**config.mk**
```make
export PLATFORM = ihp-sg13g2
export DESIGN_NAME = scan_decoder_n
export DESIGN_NICKNAME = d
export VERILOG_FILES = /design/src/rtl/scan_decoder_n.sv
export SDC_FILE = /design/constraint.sdc
export NUM_CORES = 1
export LEC_CHECK = 0
export BUFFER_PORTS_ARGS = -buffer_cell sg13g2_buf_2
export CAP_MARGIN = 20
export CORE_MARGIN = 20
export CORE_UTILIZATION = 35
export CTS_BUF_LIST = sg13g2_buf_16
export CTS_CLUSTER_DIAMETER = 40
export DETAILED_ROUTE_END_ITERATION = 10
export PLACE_DENSITY = 0.53
export REMOVE_ABC_BUFFERS = 1
export SETUP_SLACK_MARGIN = 0.5
export SLEW_MARGIN = 20
export SYNTH_ARGS = -nofsm -noshare
export SYNTH_HDL_FRONTEND = slang
export SYNTH_SLANG_ARGS = --single-unit
```
**constraint.sdc**
```tcl
create_clock -name clk -period 1.66 [get_ports clk]
set_input_delay 0.249 -clock clk [delete_from_list [all_inputs] [get_ports clk]]
set_output_delay 0.249 -clock clk [all_outputs]
set_load 0.005 [all_outputs]
```
**src/rtl/scan_decoder_n.sv**
```systemverilog
// scan_decoder_n
//   Registered N-to-2^N decoder with 74LS138-style enables. It drives the digit-select
//   lines of multiplexed displays. In manual mode it decodes the address input. In
//   auto-scan mode it steps through indices 0..last: each index is held for DIV clocks,
//   and BLANK dead-time clocks separate consecutive slots.
//
// Ports
//   clk         system clock, rising edge
//   rst         synchronous reset, active-high, overrides every other input
//   g1          enable, active-high
//   g2a_n       enable, active-low
//   g2b_n       enable, active-low
//   mode        0 = manual decode, 1 = auto-scan
//   address     manual-mode select
//   last        highest index visited in scan mode
//   outputs     decoded select lines (registered)
//   cur_addr    index currently driven, held while blanked or off
//   frame_done  one-cycle pulse after the scan wraps back to index 0
//
// state   | meaning
// S_OFF   | disabled, all lines inactive
// S_DRIVE | one line active for cur_addr
// S_BLANK | dead time between slots, all lines inactive
`timescale 1ns/1ps

module scan_decoder_n #(
    parameter int ADDR_W     = 3,
    parameter int DIV        = 4,
    parameter int BLANK      = 1,
    parameter bit ACTIVE_LOW = 1'b1
) (
    input  logic                   clk,
    input  logic                   rst,
    input  logic                   g1,
    input  logic                   g2a_n,
    input  logic                   g2b_n,
    input  logic                   mode,
    input  logic [ADDR_W-1:0]      address,
    input  logic [ADDR_W-1:0]      last,
    output logic [(2**ADDR_W)-1:0] outputs,
    output logic [ADDR_W-1:0]      cur_addr,
    output logic                   frame_done
);

    localparam int N_OUT = 2**ADDR_W;
    localparam int SW    = $clog2(DIV + 1);
    // A zero-width counter is illegal. With BLANK = 0 the blank counter keeps one bit,
    // but the S_BLANK state is never entered.
    localparam int BW    = (BLANK > 0) ? $clog2(BLANK + 1) : 1;

    localparam logic [SW-1:0]    SLOT_LAST  = SW'(DIV - 1);
    localparam logic [BW-1:0]    BLANK_LAST = BW'((BLANK > 0) ? BLANK - 1 : 0);
    localparam logic [N_OUT-1:0] IDLE       = {N_OUT{ACTIVE_LOW}};

    typedef enum logic [1:0] {S_OFF, S_DRIVE, S_BLANK} state_t;

    state_t             state_q;
    logic [N_OUT-1:0]   outputs_q;
    logic [ADDR_W-1:0]  cur_addr_q;
    logic               frame_done_q;
    logic [SW-1:0]      slot_cnt_q;
    logic [BW-1:0]      blank_cnt_q;
    logic               mode_q;
    // Set after a mode change, so that the scan restarts at index 0 instead of stepping.
    logic               restart_q;

    logic               en;
    logic               wrap;
    logic [ADDR_W-1:0]  scan_next;
    logic [ADDR_W-1:0]  entry_addr;

    function automatic logic [N_OUT-1:0] decode(input logic [ADDR_W-1:0] a);
        logic [N_OUT-1:0] w;
        w    = IDLE;
        w[a] = ~w[a];
        return w;
    endfunction

    always_comb begin
        en         = g1 & ~g2a_n & ~g2b_n;
        // A ">=" comparison makes a runtime shrink of last wrap cleanly.
        wrap       = (cur_addr_q >= last);
        scan_next  = wrap ? '0 : cur_addr_q + 1'b1;
        entry_addr = mode ? '0 : address;
    end

    always_ff @(posedge clk) begin
        if (rst) begin
            state_q      <= S_OFF;
            outputs_q    <= IDLE;
            cur_addr_q   <= '0;
            frame_done_q <= 1'b0;
            slot_cnt_q   <= '0;
            blank_cnt_q  <= '0;
            mode_q       <= 1'b0;
            restart_q    <= 1'b0;
        end else begin
            mode_q       <= mode;
            frame_done_q <= 1'b0;
            if (!en) begin
                state_q     <= S_OFF;
                outputs_q   <= IDLE;
                slot_cnt_q  <= '0;
                blank_cnt_q <= '0;
                restart_q   <= 1'b0;
            end else if (state_q != S_OFF && mode != mode_q) begin
                slot_cnt_q  <= '0;
                blank_cnt_q <= '0;
                if (BLANK == 0) begin
                    state_q    <= S_DRIVE;
                    cur_addr_q <= entry_addr;
                    outputs_q  <= decode(entry_addr);
                    restart_q  <= 1'b0;
                end else begin
                    state_q   <= S_BLANK;
                    outputs_q <= IDLE;
                    restart_q <= 1'b1;
                end
            end else begin
                case (state_q)
                    S_OFF: begin
                        state_q     <= S_DRIVE;
                        cur_addr_q  <= entry_addr;
                        outputs_q   <= decode(entry_addr);
                        slot_cnt_q  <= '0;
                        blank_cnt_q <= '0;
                        restart_q   <= 1'b0;
                    end
                    S_DRIVE: begin
                        if (!mode) begin
                            if (address != cur_addr_q) begin
                                if (BLANK == 0) begin
                                    cur_addr_q <= address;
                                    outputs_q  <= decode(address);
                                end else begin
                                    state_q     <= S_BLANK;
                                    outputs_q   <= IDLE;
                                    blank_cnt_q <= '0;
                                end
                            end
                        end else if (slot_cnt_q == SLOT_LAST) begin
                            slot_cnt_q <= '0;
                            if (BLANK == 0) begin
                                cur_addr_q   <= scan_next;
                                outputs_q    <= decode(scan_next);
                                frame_done_q <= wrap;
                            end else begin
                                state_q     <= S_BLANK;
                                outputs_q   <= IDLE;
                                blank_cnt_q <= '0;
                            end
                        end else begin
                            slot_cnt_q <= slot_cnt_q + 1'b1;
                        end
                    end
                    S_BLANK: begin
                        if (blank_cnt_q == BLANK_LAST) begin
                            state_q     <= S_DRIVE;
                            blank_cnt_q <= '0;
                            slot_cnt_q  <= '0;
                            restart_q   <= 1'b0;
                            if (!mode) begin
                                cur_addr_q <= address;
                                outputs_q  <= decode(address);
                            end else if (restart_q) begin
                                cur_addr_q <= '0;
                                outputs_q  <= decode('0);
                            end else begin
                                cur_addr_q   <= scan_next;
                                outputs_q    <= decode(scan_next);
                                frame_done_q <= wrap;
                            end
                        end else begin
                            blank_cnt_q <= blank_cnt_q + 1'b1;
                        end
                    end
                    default: begin
                        state_q   <= S_OFF;
                        outputs_q <= IDLE;
                    end
                endcase
            end
        end
    end

    assign outputs    = outputs_q;
    assign cur_addr   = cur_addr_q;
    assign frame_done = frame_done_q;

endmodule

```
Yosys cells after proc, flatten, opt, wreduce, memory -nomap -nowiden

Memory sizes are Yosys's and may differ from the RTL's.
Index checks and enable logic that the tools add are counted.

Register bits after elaboration: 20
Bits in read-only memories: 24
Input port bits: 12
Output and inout bits: 12
Word-level logic and storage cells: 109
Memories: 3

Add/sub/neg operators: 3
Order comparisons: 7
Equality and inequality tests: 12
Mux-type cells: 40
Bitwise gates (word level): 17
Reduce and logical (&&, ||, !) cells: 18

Memories:

| memory           | depth | width | rd ports | clocked after memory_dff | wr ports | RTL line | RTL |
|---|---|---|---|---|---|---|---|
| (name not given) | 8     | 1     | 1        | 0                        | 0        | 75       | `w[a] = ~w[a];` |
| (name not given) | 8     | 1     | 1        | 0                        | 0        | 75       |  |
| (name not given) | 8     | 1     | 1        | 0                        | 0        | 75       |  |

Operators with widths:

| operator                                                                            | count |
|---|---|
| 8-bit two-way mux                                                                   | 6 |
| 3-bit two-way mux                                                                   | 8 |
| 8-bit NOT                                                                           | 3 |
| 8-bit bitwise OR                                                                    | 3 |
| 8-bit case mux with 3 select lines                                                  | 1 |
| 3-bit by 4-bit less-than comparator with 1-bit output, second input constant        | 3 |
| 1-bit two-way mux                                                                   | 12 |
| 3-bit AND reduction                                                                 | 4 |
| 2-bit two-way mux                                                                   | 5 |
| 1-bit demux with 3-bit select                                                       | 3 |
| 3-bit by 1-bit greater-or-equal comparator with 1-bit output, second input constant | 3 |
| 3-bit inequality test, second input constant                                        | 3 |
| 1-bit NOT                                                                           | 9 |
| 3-bit case mux with 3 select lines                                                  | 1 |
| 4-bit inequality test, second input constant                                        | 2 |
| 7-bit OR reduction                                                                  | 1 |
| 3-bit by 1-bit adder with 3-bit output, second input constant                       | 2 |
| 2-bit case mux with 3 select lines                                                  | 1 |
| 3-bit case mux with 2 select lines                                                  | 1 |
| 3-bit nonzero test                                                                  | 2 |
| 1-bit logical AND                                                                   | 4 |
| 2-bit inequality test, second input constant                                        | 2 |
| 4-bit AND reduction                                                                 | 1 |
| 2-bit nonzero test                                                                  | 2 |
| 14 further kinds                                                                    | 15 |

Depth between registers and ports, before layout

Gate-level depths: netlist of the first run.

Depth in word-level cells: 12
Mapped depth: 7
Mapped depth without buffers: 5

Least setup slack after synthesis of the first run

No wires, ideal clock.

Path type: register to register
From: register cur_addr_q[1] (netlist: cur_addr[1])
To: register outputs_q[5] (netlist: outputs[5])
Library setup time: 0.119 ns
Arrival time: 0.899 ns
Required time: 1.541 ns
Path slack: 0.642 ns
Cell stages (with the launch flop): 8
Path buffers: 2
Period minus slack after synthesis: 1.018 ns
Cells stage by stage: dfrbpq_1 > buf_16 > xor2_1 > nor4_2 > o21ai_1 > buf_4 > or2_1 > a21o_1

Word-level cells in the longest chain between the ends: 12
Elaborated cells on any way between the ends: 20
Those cells by class: 1 x add/sub; 3 x order compare; 2 x eq/ne; 8 x mux; 3 x bitwise; 2 x reduce/logical; 1 x memory

RTL lines:

| what                                                                                                                                                        | RTL line | RTL |
|---|---|---|
| from (decl)                                                                                                                                                 | 59       | `logic [ADDR_W-1:0] cur_addr_q;` |
| from (signal assigned)                                                                                                                                      | 111      | `cur_addr_q <= entry_addr;` |
| from (signal assigned)                                                                                                                                      | 123      | `cur_addr_q <= entry_addr;` |
| from (signal assigned)                                                                                                                                      | 133      | `cur_addr_q <= address;` |
| 3-bit by 1-bit adder with 3-bit output or 3-bit greater-or-equal comparator (tied branches)                                                                 | 83, 82   |  |
| 3-bit two-way mux                                                                                                                                           | 83       | `scan_next = wrap ? '0 : cur_addr_q + 1'b1;` |
| 3-bit by 4-bit less-than comparator with 1-bit output (not written as such) or 3-bit by 1-bit greater-or-equal comparator with 1-bit output (tied branches) | 75       |  |
| 1-bit logical AND (not written as such)                                                                                                                     | 75       |  |
| 1-bit two-way mux (not written as such)                                                                                                                     | 75       |  |
| 1-bit demux with 3-bit select                                                                                                                               | 75       |  |
| 8-bit NOT (no line)                                                                                                                                         | -        |  |
| 8-bit bitwise OR (no line)                                                                                                                                  | -        |  |
| 8-bit two-way mux                                                                                                                                           | 165      | `end else if (restart_q) begin` |
| 8-bit two-way mux                                                                                                                                           | 162      | `if (!mode) begin` |
| 8-bit two-way mux                                                                                                                                           | 157      | `if (blank_cnt_q == BLANK_LAST) begin` |
| 8-bit case mux with 3 select lines                                                                                                                          | 120      | `case (state_q)` |
| to (signal assigned)                                                                                                                                        | 124      | `outputs_q <= decode(entry_addr);` |
| to (signal assigned)                                                                                                                                        | 164      | `outputs_q <= decode(address);` |
| to (signal assigned)                                                                                                                                        | 167      | `outputs_q <= decode('0);` |
| to (decl)                                                                                                                                                   | 58       | `logic [N_OUT-1:0] outputs_q;` |

Several ways; a longest one is shown, not always the timed one. The select of a mux whose other input is x is not followed.
A chain may end at the register's enable or synchronous reset.

Final worst setup path of the first run

From: register cur_addr_q[1] (netlist: cur_addr[1])
To: register outputs_q[0] (netlist: outputs[0])

The elaborated chain is that of the path after synthesis.

==> flow_summary.yaml, run 1 <==
floorplanning:
  core_area_sq_mm: 0.00599
  tapCellCount: 0
  die_height_microns: 120
  start_util: 0.372
  num_rows: 20
  pin_count: 24
  die_w_microns: 120
  dieArea_sq_mm: 0.0143
sta:
  rsz0062_at_grt: "false"
  fin_crit_ns: 1.09
  drv_fanout: 0
  slew_headroom: 0.892
  slew_violations: 0
  hold_violations: 0
  period_share: 0.654
  max_freq_mhz: 921
  setup_viol: 0
  skew_ns: 0.00134
  hold_ws_ns: 0.262
  fin_ws_ns: 0.574
  tightest_slew_ns: 0.272
  finalSetupTns_ns: 0
synthesis:
  synthDistinctLibCells: 29
  synth_cells: 149
  synthTopCellsByArea: "dfrbpq_1 (42%), o21ai_1 (6.9%), nand2_1 (5.5%)"
  synth_top_area_cell: "dfrbpq_1"
  synth_area_sq_mm: 0.00223
  synth.top_cell.area_share: 0.418
  syn_area_per_cell_sq_um: 14.9
  yosysWarnings: 1
  ys_ff_latch: 19
  ys_seq_area_frac: 0.418
place:
  post-place-ws_ns: 0.431
  place_area_sq_mm: 0.00248
  routabilityCongestion: 0.498
  hpwl_microns: 3510
  numPlacedInstances: 190
  placement.io_buffers: 23
global_routing:
  gr-total-overflow: 0
  grt_pass1_wl_microns: 6800
  grt_pass1_vias: 1175
  grt_max_degree: 9
  globalRouteTotalUtil: 0.0432
  antenna_found_initial: 0
clock_tree:
  clock-root-buffer: "buf_16"
  clock_path_buffers: 2
  insertion_delay_ns: 0.13
  ctsHoldBuffers: 0
  clk_pin_slew_worst_paths_ns: 0.02
  tritoncts: "done"
  cts_max_level: 2
  cts_sinks: 19
  numCtsBuffers: 5
critical_path:
  max_stage_delay_ns: 0.21
  critPathLaunchType: "register"
  ff2ff_path_depth: 6
  path_max_fanout: 8
  end_kind: "register"
  critical_path_class: "register to register"
  critical_path_depth: 6
  crit_chain: "buf_1, nand2b_1, a221oi_1, nor3_1, nor3_1, o21ai_1"
  cp_slowest_cell: "dfrbpq_1"
  crit_arrival_ns: 1.10
  crit_required_ns: 1.67
  cp_top_family: "simple AND/OR/NAND/NOR gates"
  cp_common_cell: "nor3_1"
  cp.buffers_inverters: 1
power_and_ir_drop:
  peakVddDrop_uv: 5050
  p_total_mw: 1.27
  p_per_area_mw_per_mm2: 463
  cellLeakagePower_nw: 213
run_status:
  status: "completed"
min_path:
  holdPathStages: 2
  hold_class: "primary input to register"
drt:
  viasPerCell: 5.41
  vias: 1065
  antenna_left: 0
  dr.pass1.iters: 4
  drc: 0
  drt_iter0_markers: 33
  drt_wl_total_microns: 4200
  wl_per_cell_microns: 21.3
final_layout:
  final_util: 0.457
  final_cell_mix: "buf_2 (26), tiehi (19), dfrbpq_1 (18)"
  diodes: 0
  syn_to_final_growth_pct: 22.8
  drive_gt1_frac: 0.188
  layout_commonest_cell: "buf_2"
  stdcell_count: 197
  nets: 210
  fin_area_sq_mm: 0.00273
job:
  maxCapViolations: 0
[worst reg2reg max path, stage delays in order, from the launching register on]
cell and delay, ns:
dfrbpq_1 0.21, buf_1 0.18, nand2b_1 0.11, a221oi_1 0.17, nor3_1 0.08, nor3_1 0.13, o21ai_1 0.08
[synth_stat cells]
cell type and number:
o21ai_1 17, or4_1 2, a21o_1 3, nor4_1 2
nand2_1 17, a21oi_1 6, dfrbpq_1 19, a221oi_1 2
buf_4 4, nor4_2 2, nor2_1 13, nand3_1 4
buf_2 1, inv_1 7, a22oi_1 2, nand2b_1 6
nand4_1 5, or2_1 3, nor2_2 1, and4_1 2
and2_1 3, xor2_1 5, nor3_1 8, nand2b_2 1
nor2b_1 10, buf_16 1, tiehi 1, xnor2_1 1
buf_8 1
[cell type report]
type	instances	area, sq um
fillers	389	3250
multi-input cells	115	1110
flip-flops and latches	19	933
repair buffers	31	279
clock buffers	5	227
tie cells	19	138
inverters	7	38.1
clock inverters	1	5.44
[state kept, by name, summed over array words and instances, names as in the netlist]
| register | count |
|---|---|
| mode_q | 1 |
| restart_q | 1 |
| slot_cnt_q | 3 |
| cur_addr | 3 |
| frame_done | 1 |
| state_q | 2 |
| outputs | 8 |
[timing repair]
item	CTS	global route
endpoints found under the setup margin	7	10
setup buffers	1	0
gates resized for setup	1	3
pin swaps	1	1
[path summary, 6_finish.rpt]
path | startpoint | end | slack [ns]
hold / removal | rst | mode_q | 0.26
hold reg to reg | slot_cnt_q[2] | slot_cnt_q[2] | 0.28
setup reg to reg | cur_addr[1] | outputs[0] | 0.57
setup / recovery | cur_addr[1] | outputs[0] | 0.57
[kinds of logic after synthesis]
family | Yosys count | share of synthesized area
simple gates | 79 | 0.328
compound gates | 30 | 0.134
flops | 19 | 0.418
buf+inv | 14 | 0.0782
xor+xnor | 6 | 0.0391
other cells | 1 | 0.00326
[per-layer routing]
| layer | up-vias | global-route usage | routed length (microns) |
|---|---|---|---|
| Metal1 | 604 | - | - |
| Metal2 | 455 | 0.0985 | 2100 |
| Metal3 | 6 | 0.0767 | 2050 |
| Metal4 | 0 | 0 | 39 |
| Metal5 | - | 0 | 0 |
[report_power, final]
group	total, mW	internal [mW]	switching [mW]
Combinational	0.0773	0.0304	0.0469
Clock	0.585	0.439	0.146
Sequential	0.604	0.601	0.00353
(Power assumes the default switching activity.)
==> run 2: changes to the inputs <==
Clock period 1.66 ns to 1.1 ns, I/O delays scaled along.
==> run 2 against run 1 <==
  * Clock skew rose by 0.00082 ns
  * Fmax rose by 4.2%
  * First-iteration DRC count rose by 36%
  * Via count rose by 13%
  * Hold slack got worse by 0.076 ns
  * Die area did not move
  * Critical path type unchanged
  * Critical endpoint is now cur_addr[1]
  * Highest routed layer unchanged
==> flow_summary.yaml, run 2 (synthesis gave the netlist of run 1 again) <==
final_layout:
  syn_to_final_growth_pct: 37.8
  fin_area_sq_mm: 0.00307
  multi_input_area_sq_mm: 0.00114
  stdcell_count: 227
  drive_gt1_frac: 0.247
  final_cell_mix: "buf_2 (28), buf_1 (28), tiehi (19)"
  nets: 240
  largest_register_ffs: 8
  register_area_sq_um: 943
  fill_cells: 384
  diodes: 0
floorplanning:
  num_rows: 20
  tapCellCount: 0
  start_util: 0.372
  die_height_microns: 120
  core_area_sq_mm: 0.00599
  dieArea_sq_mm: 0.0143
  pin_count: 24
  die_w_microns: 120
critical_path:
  critical_path_class: "register to register"
  r2r_slack_ns: 0.06
  ff2ff_path_depth: 6
  crit_required_ns: 1.12
  crit_arrival_ns: 1.06
  r2r_start: "cur_addr[1]"
  path_max_fanout: 4
  critPathLaunchType: "register"
  end_kind: "register"
  r2r_end: "cur_addr[1]"
drt:
  highest_layer: "Metal4"
  wl_metal2_microns: 2440
  dr_wl_metal3_microns: 2090
  viasPerCell: 5.29
  drt_wl_total_microns: 4600
  drt_iter0_markers: 45
  drc: 0
  dr_wl_metal4_microns: 72
  vias: 1201
  dr.pass1.iters: 4
  antenna_left: 0
  wl_per_cell_microns: 20.2
clock_tree:
  numCtsBuffers: 5
  ctsHoldBuffers: 0
  tritoncts: "done"
  cts_sinks: 19
  clock-root-buffer: "buf_16"
  clk_pin_slew_worst_paths_ns: 0.02
  clock_path_buffers: 2
  insertion_delay_ns: 0.13
  cts_max_level: 2
global_routing:
  globalRouteTotalUtil: 0.0456
  antenna_found_initial: 0
  grt_pass1_wl_microns: 7160
  grt_pass1_vias: 1228
  grt_max_degree: 9
  gr-total-overflow: 0
sta:
  slew_violations: 0
  fin_crit_ns: 1.04
  skew_ns: 0.00216
  hold_violations: 0
  hold_ws_ns: 0.186
  slew_headroom: 0.905
  drv_fanout: 0
  period_share: 0.947
  max_freq_mhz: 960
  tightest_slew_ns: 0.238
  setup_viol: 0
  rsz0062_at_grt: "true"
place:
  hpwl_microns: 3680
  placement.io_buffers: 23
  place_area_sq_mm: 0.00257
  numPlacedInstances: 201
  routabilityCongestion: 0.498
job:
  maxCapViolations: 0
min_path:
  holdPathStages: 2
  worstHoldEndpoint: "mode_q"
  worstHoldStart: "rst"
  hold_class: "primary input to register"
run_status:
  status: "completed"
power_and_ir_drop:
  cellLeakagePower_nw: 196
  peakVddDrop_uv: 4140
  p_per_area_mw_per_mm2: 635
## run 2: changes by cell type in the layout (fill, tap and decap cells not counted), moves of 2 or more
cell,delta
nor2_2,+2
nor2_1,-2
dfrbpq_1,-6
buf_2,+2
buf_8,+5
dfrbpq_2,+6
buf_1,+24
## run 2: what timing repair did
| action | CTS | global route |
|---|---|---|
| endpoints found under the setup margin | 21 | 22 |
| setup buffers | 13 | 7 |
| pin swaps | 11 | 9 |
| cloned | 0 | 0 |
| gates resized for setup | 13 | 14 |
## run 2: worst max path at each step
stage,cells past startpoint,startpoint,to,slack (ns)
after floorplan,5,cur_addr[1],outputs[5],0.02
after global placement,6,mode,outputs[4],-0.007
after detailed placement,6,mode,cur_addr[1],-0.02
after CTS,6,cur_addr[2],outputs[4],0.09
after global routing,6,cur_addr[1],outputs[1],0.02
final,6,cur_addr[1],cur_addr[1],0.06
## run 2: cell type report
type / instances / area share
timing repair buffer: 61 / 0.187
clock inverter: 1 / 0.00177
clock buffer: 5 / 0.0739
multi-input combinational: 115 / 0.372
inverter: 7 / 0.0124
sequential: 19 / 0.308
tie: 19 / 0.0449
## run 2: per-layer routing
layer   up-vias  global-route usage
Metal5        -                   0
Metal4        0                   0
Metal3       14              0.0777
Metal2      520               0.108
Metal1      667                   -
## run 2: power breakdown
part           internal, mW  switching, mW
Combinational        0.0657         0.0794
Sequential            0.909        0.00466
Clock                 0.663          0.225
Total                  1.64          0.309
## run 2: worst max-delay path: stages, from the launching register on
cell      delay [ns]
dfrbpq_2        0.20
buf_1           0.08
nand2b_1        0.07
nand4_1         0.17
a221oi_1        0.22
nor3_1          0.08
a21o_1          0.11
## run 2: metrics by stage
stage / utilization / power (mW) / setup WS (ns) / setup TNS (ns)
floorplan: - / 0.982 / 0.0221 / 0
global placement: 0.428 / 1.03 / -0.00657 / -0.0252
detailed placement: 0.428 / 1.04 / -0.0231 / -0.0366
CTS: 0.490 / 1.95 / 0.0889 / 0
global route: 0.512 / 2.00 / 0.0166 / 0
finish: 0.512 / 1.95 / 0.0580 / 0
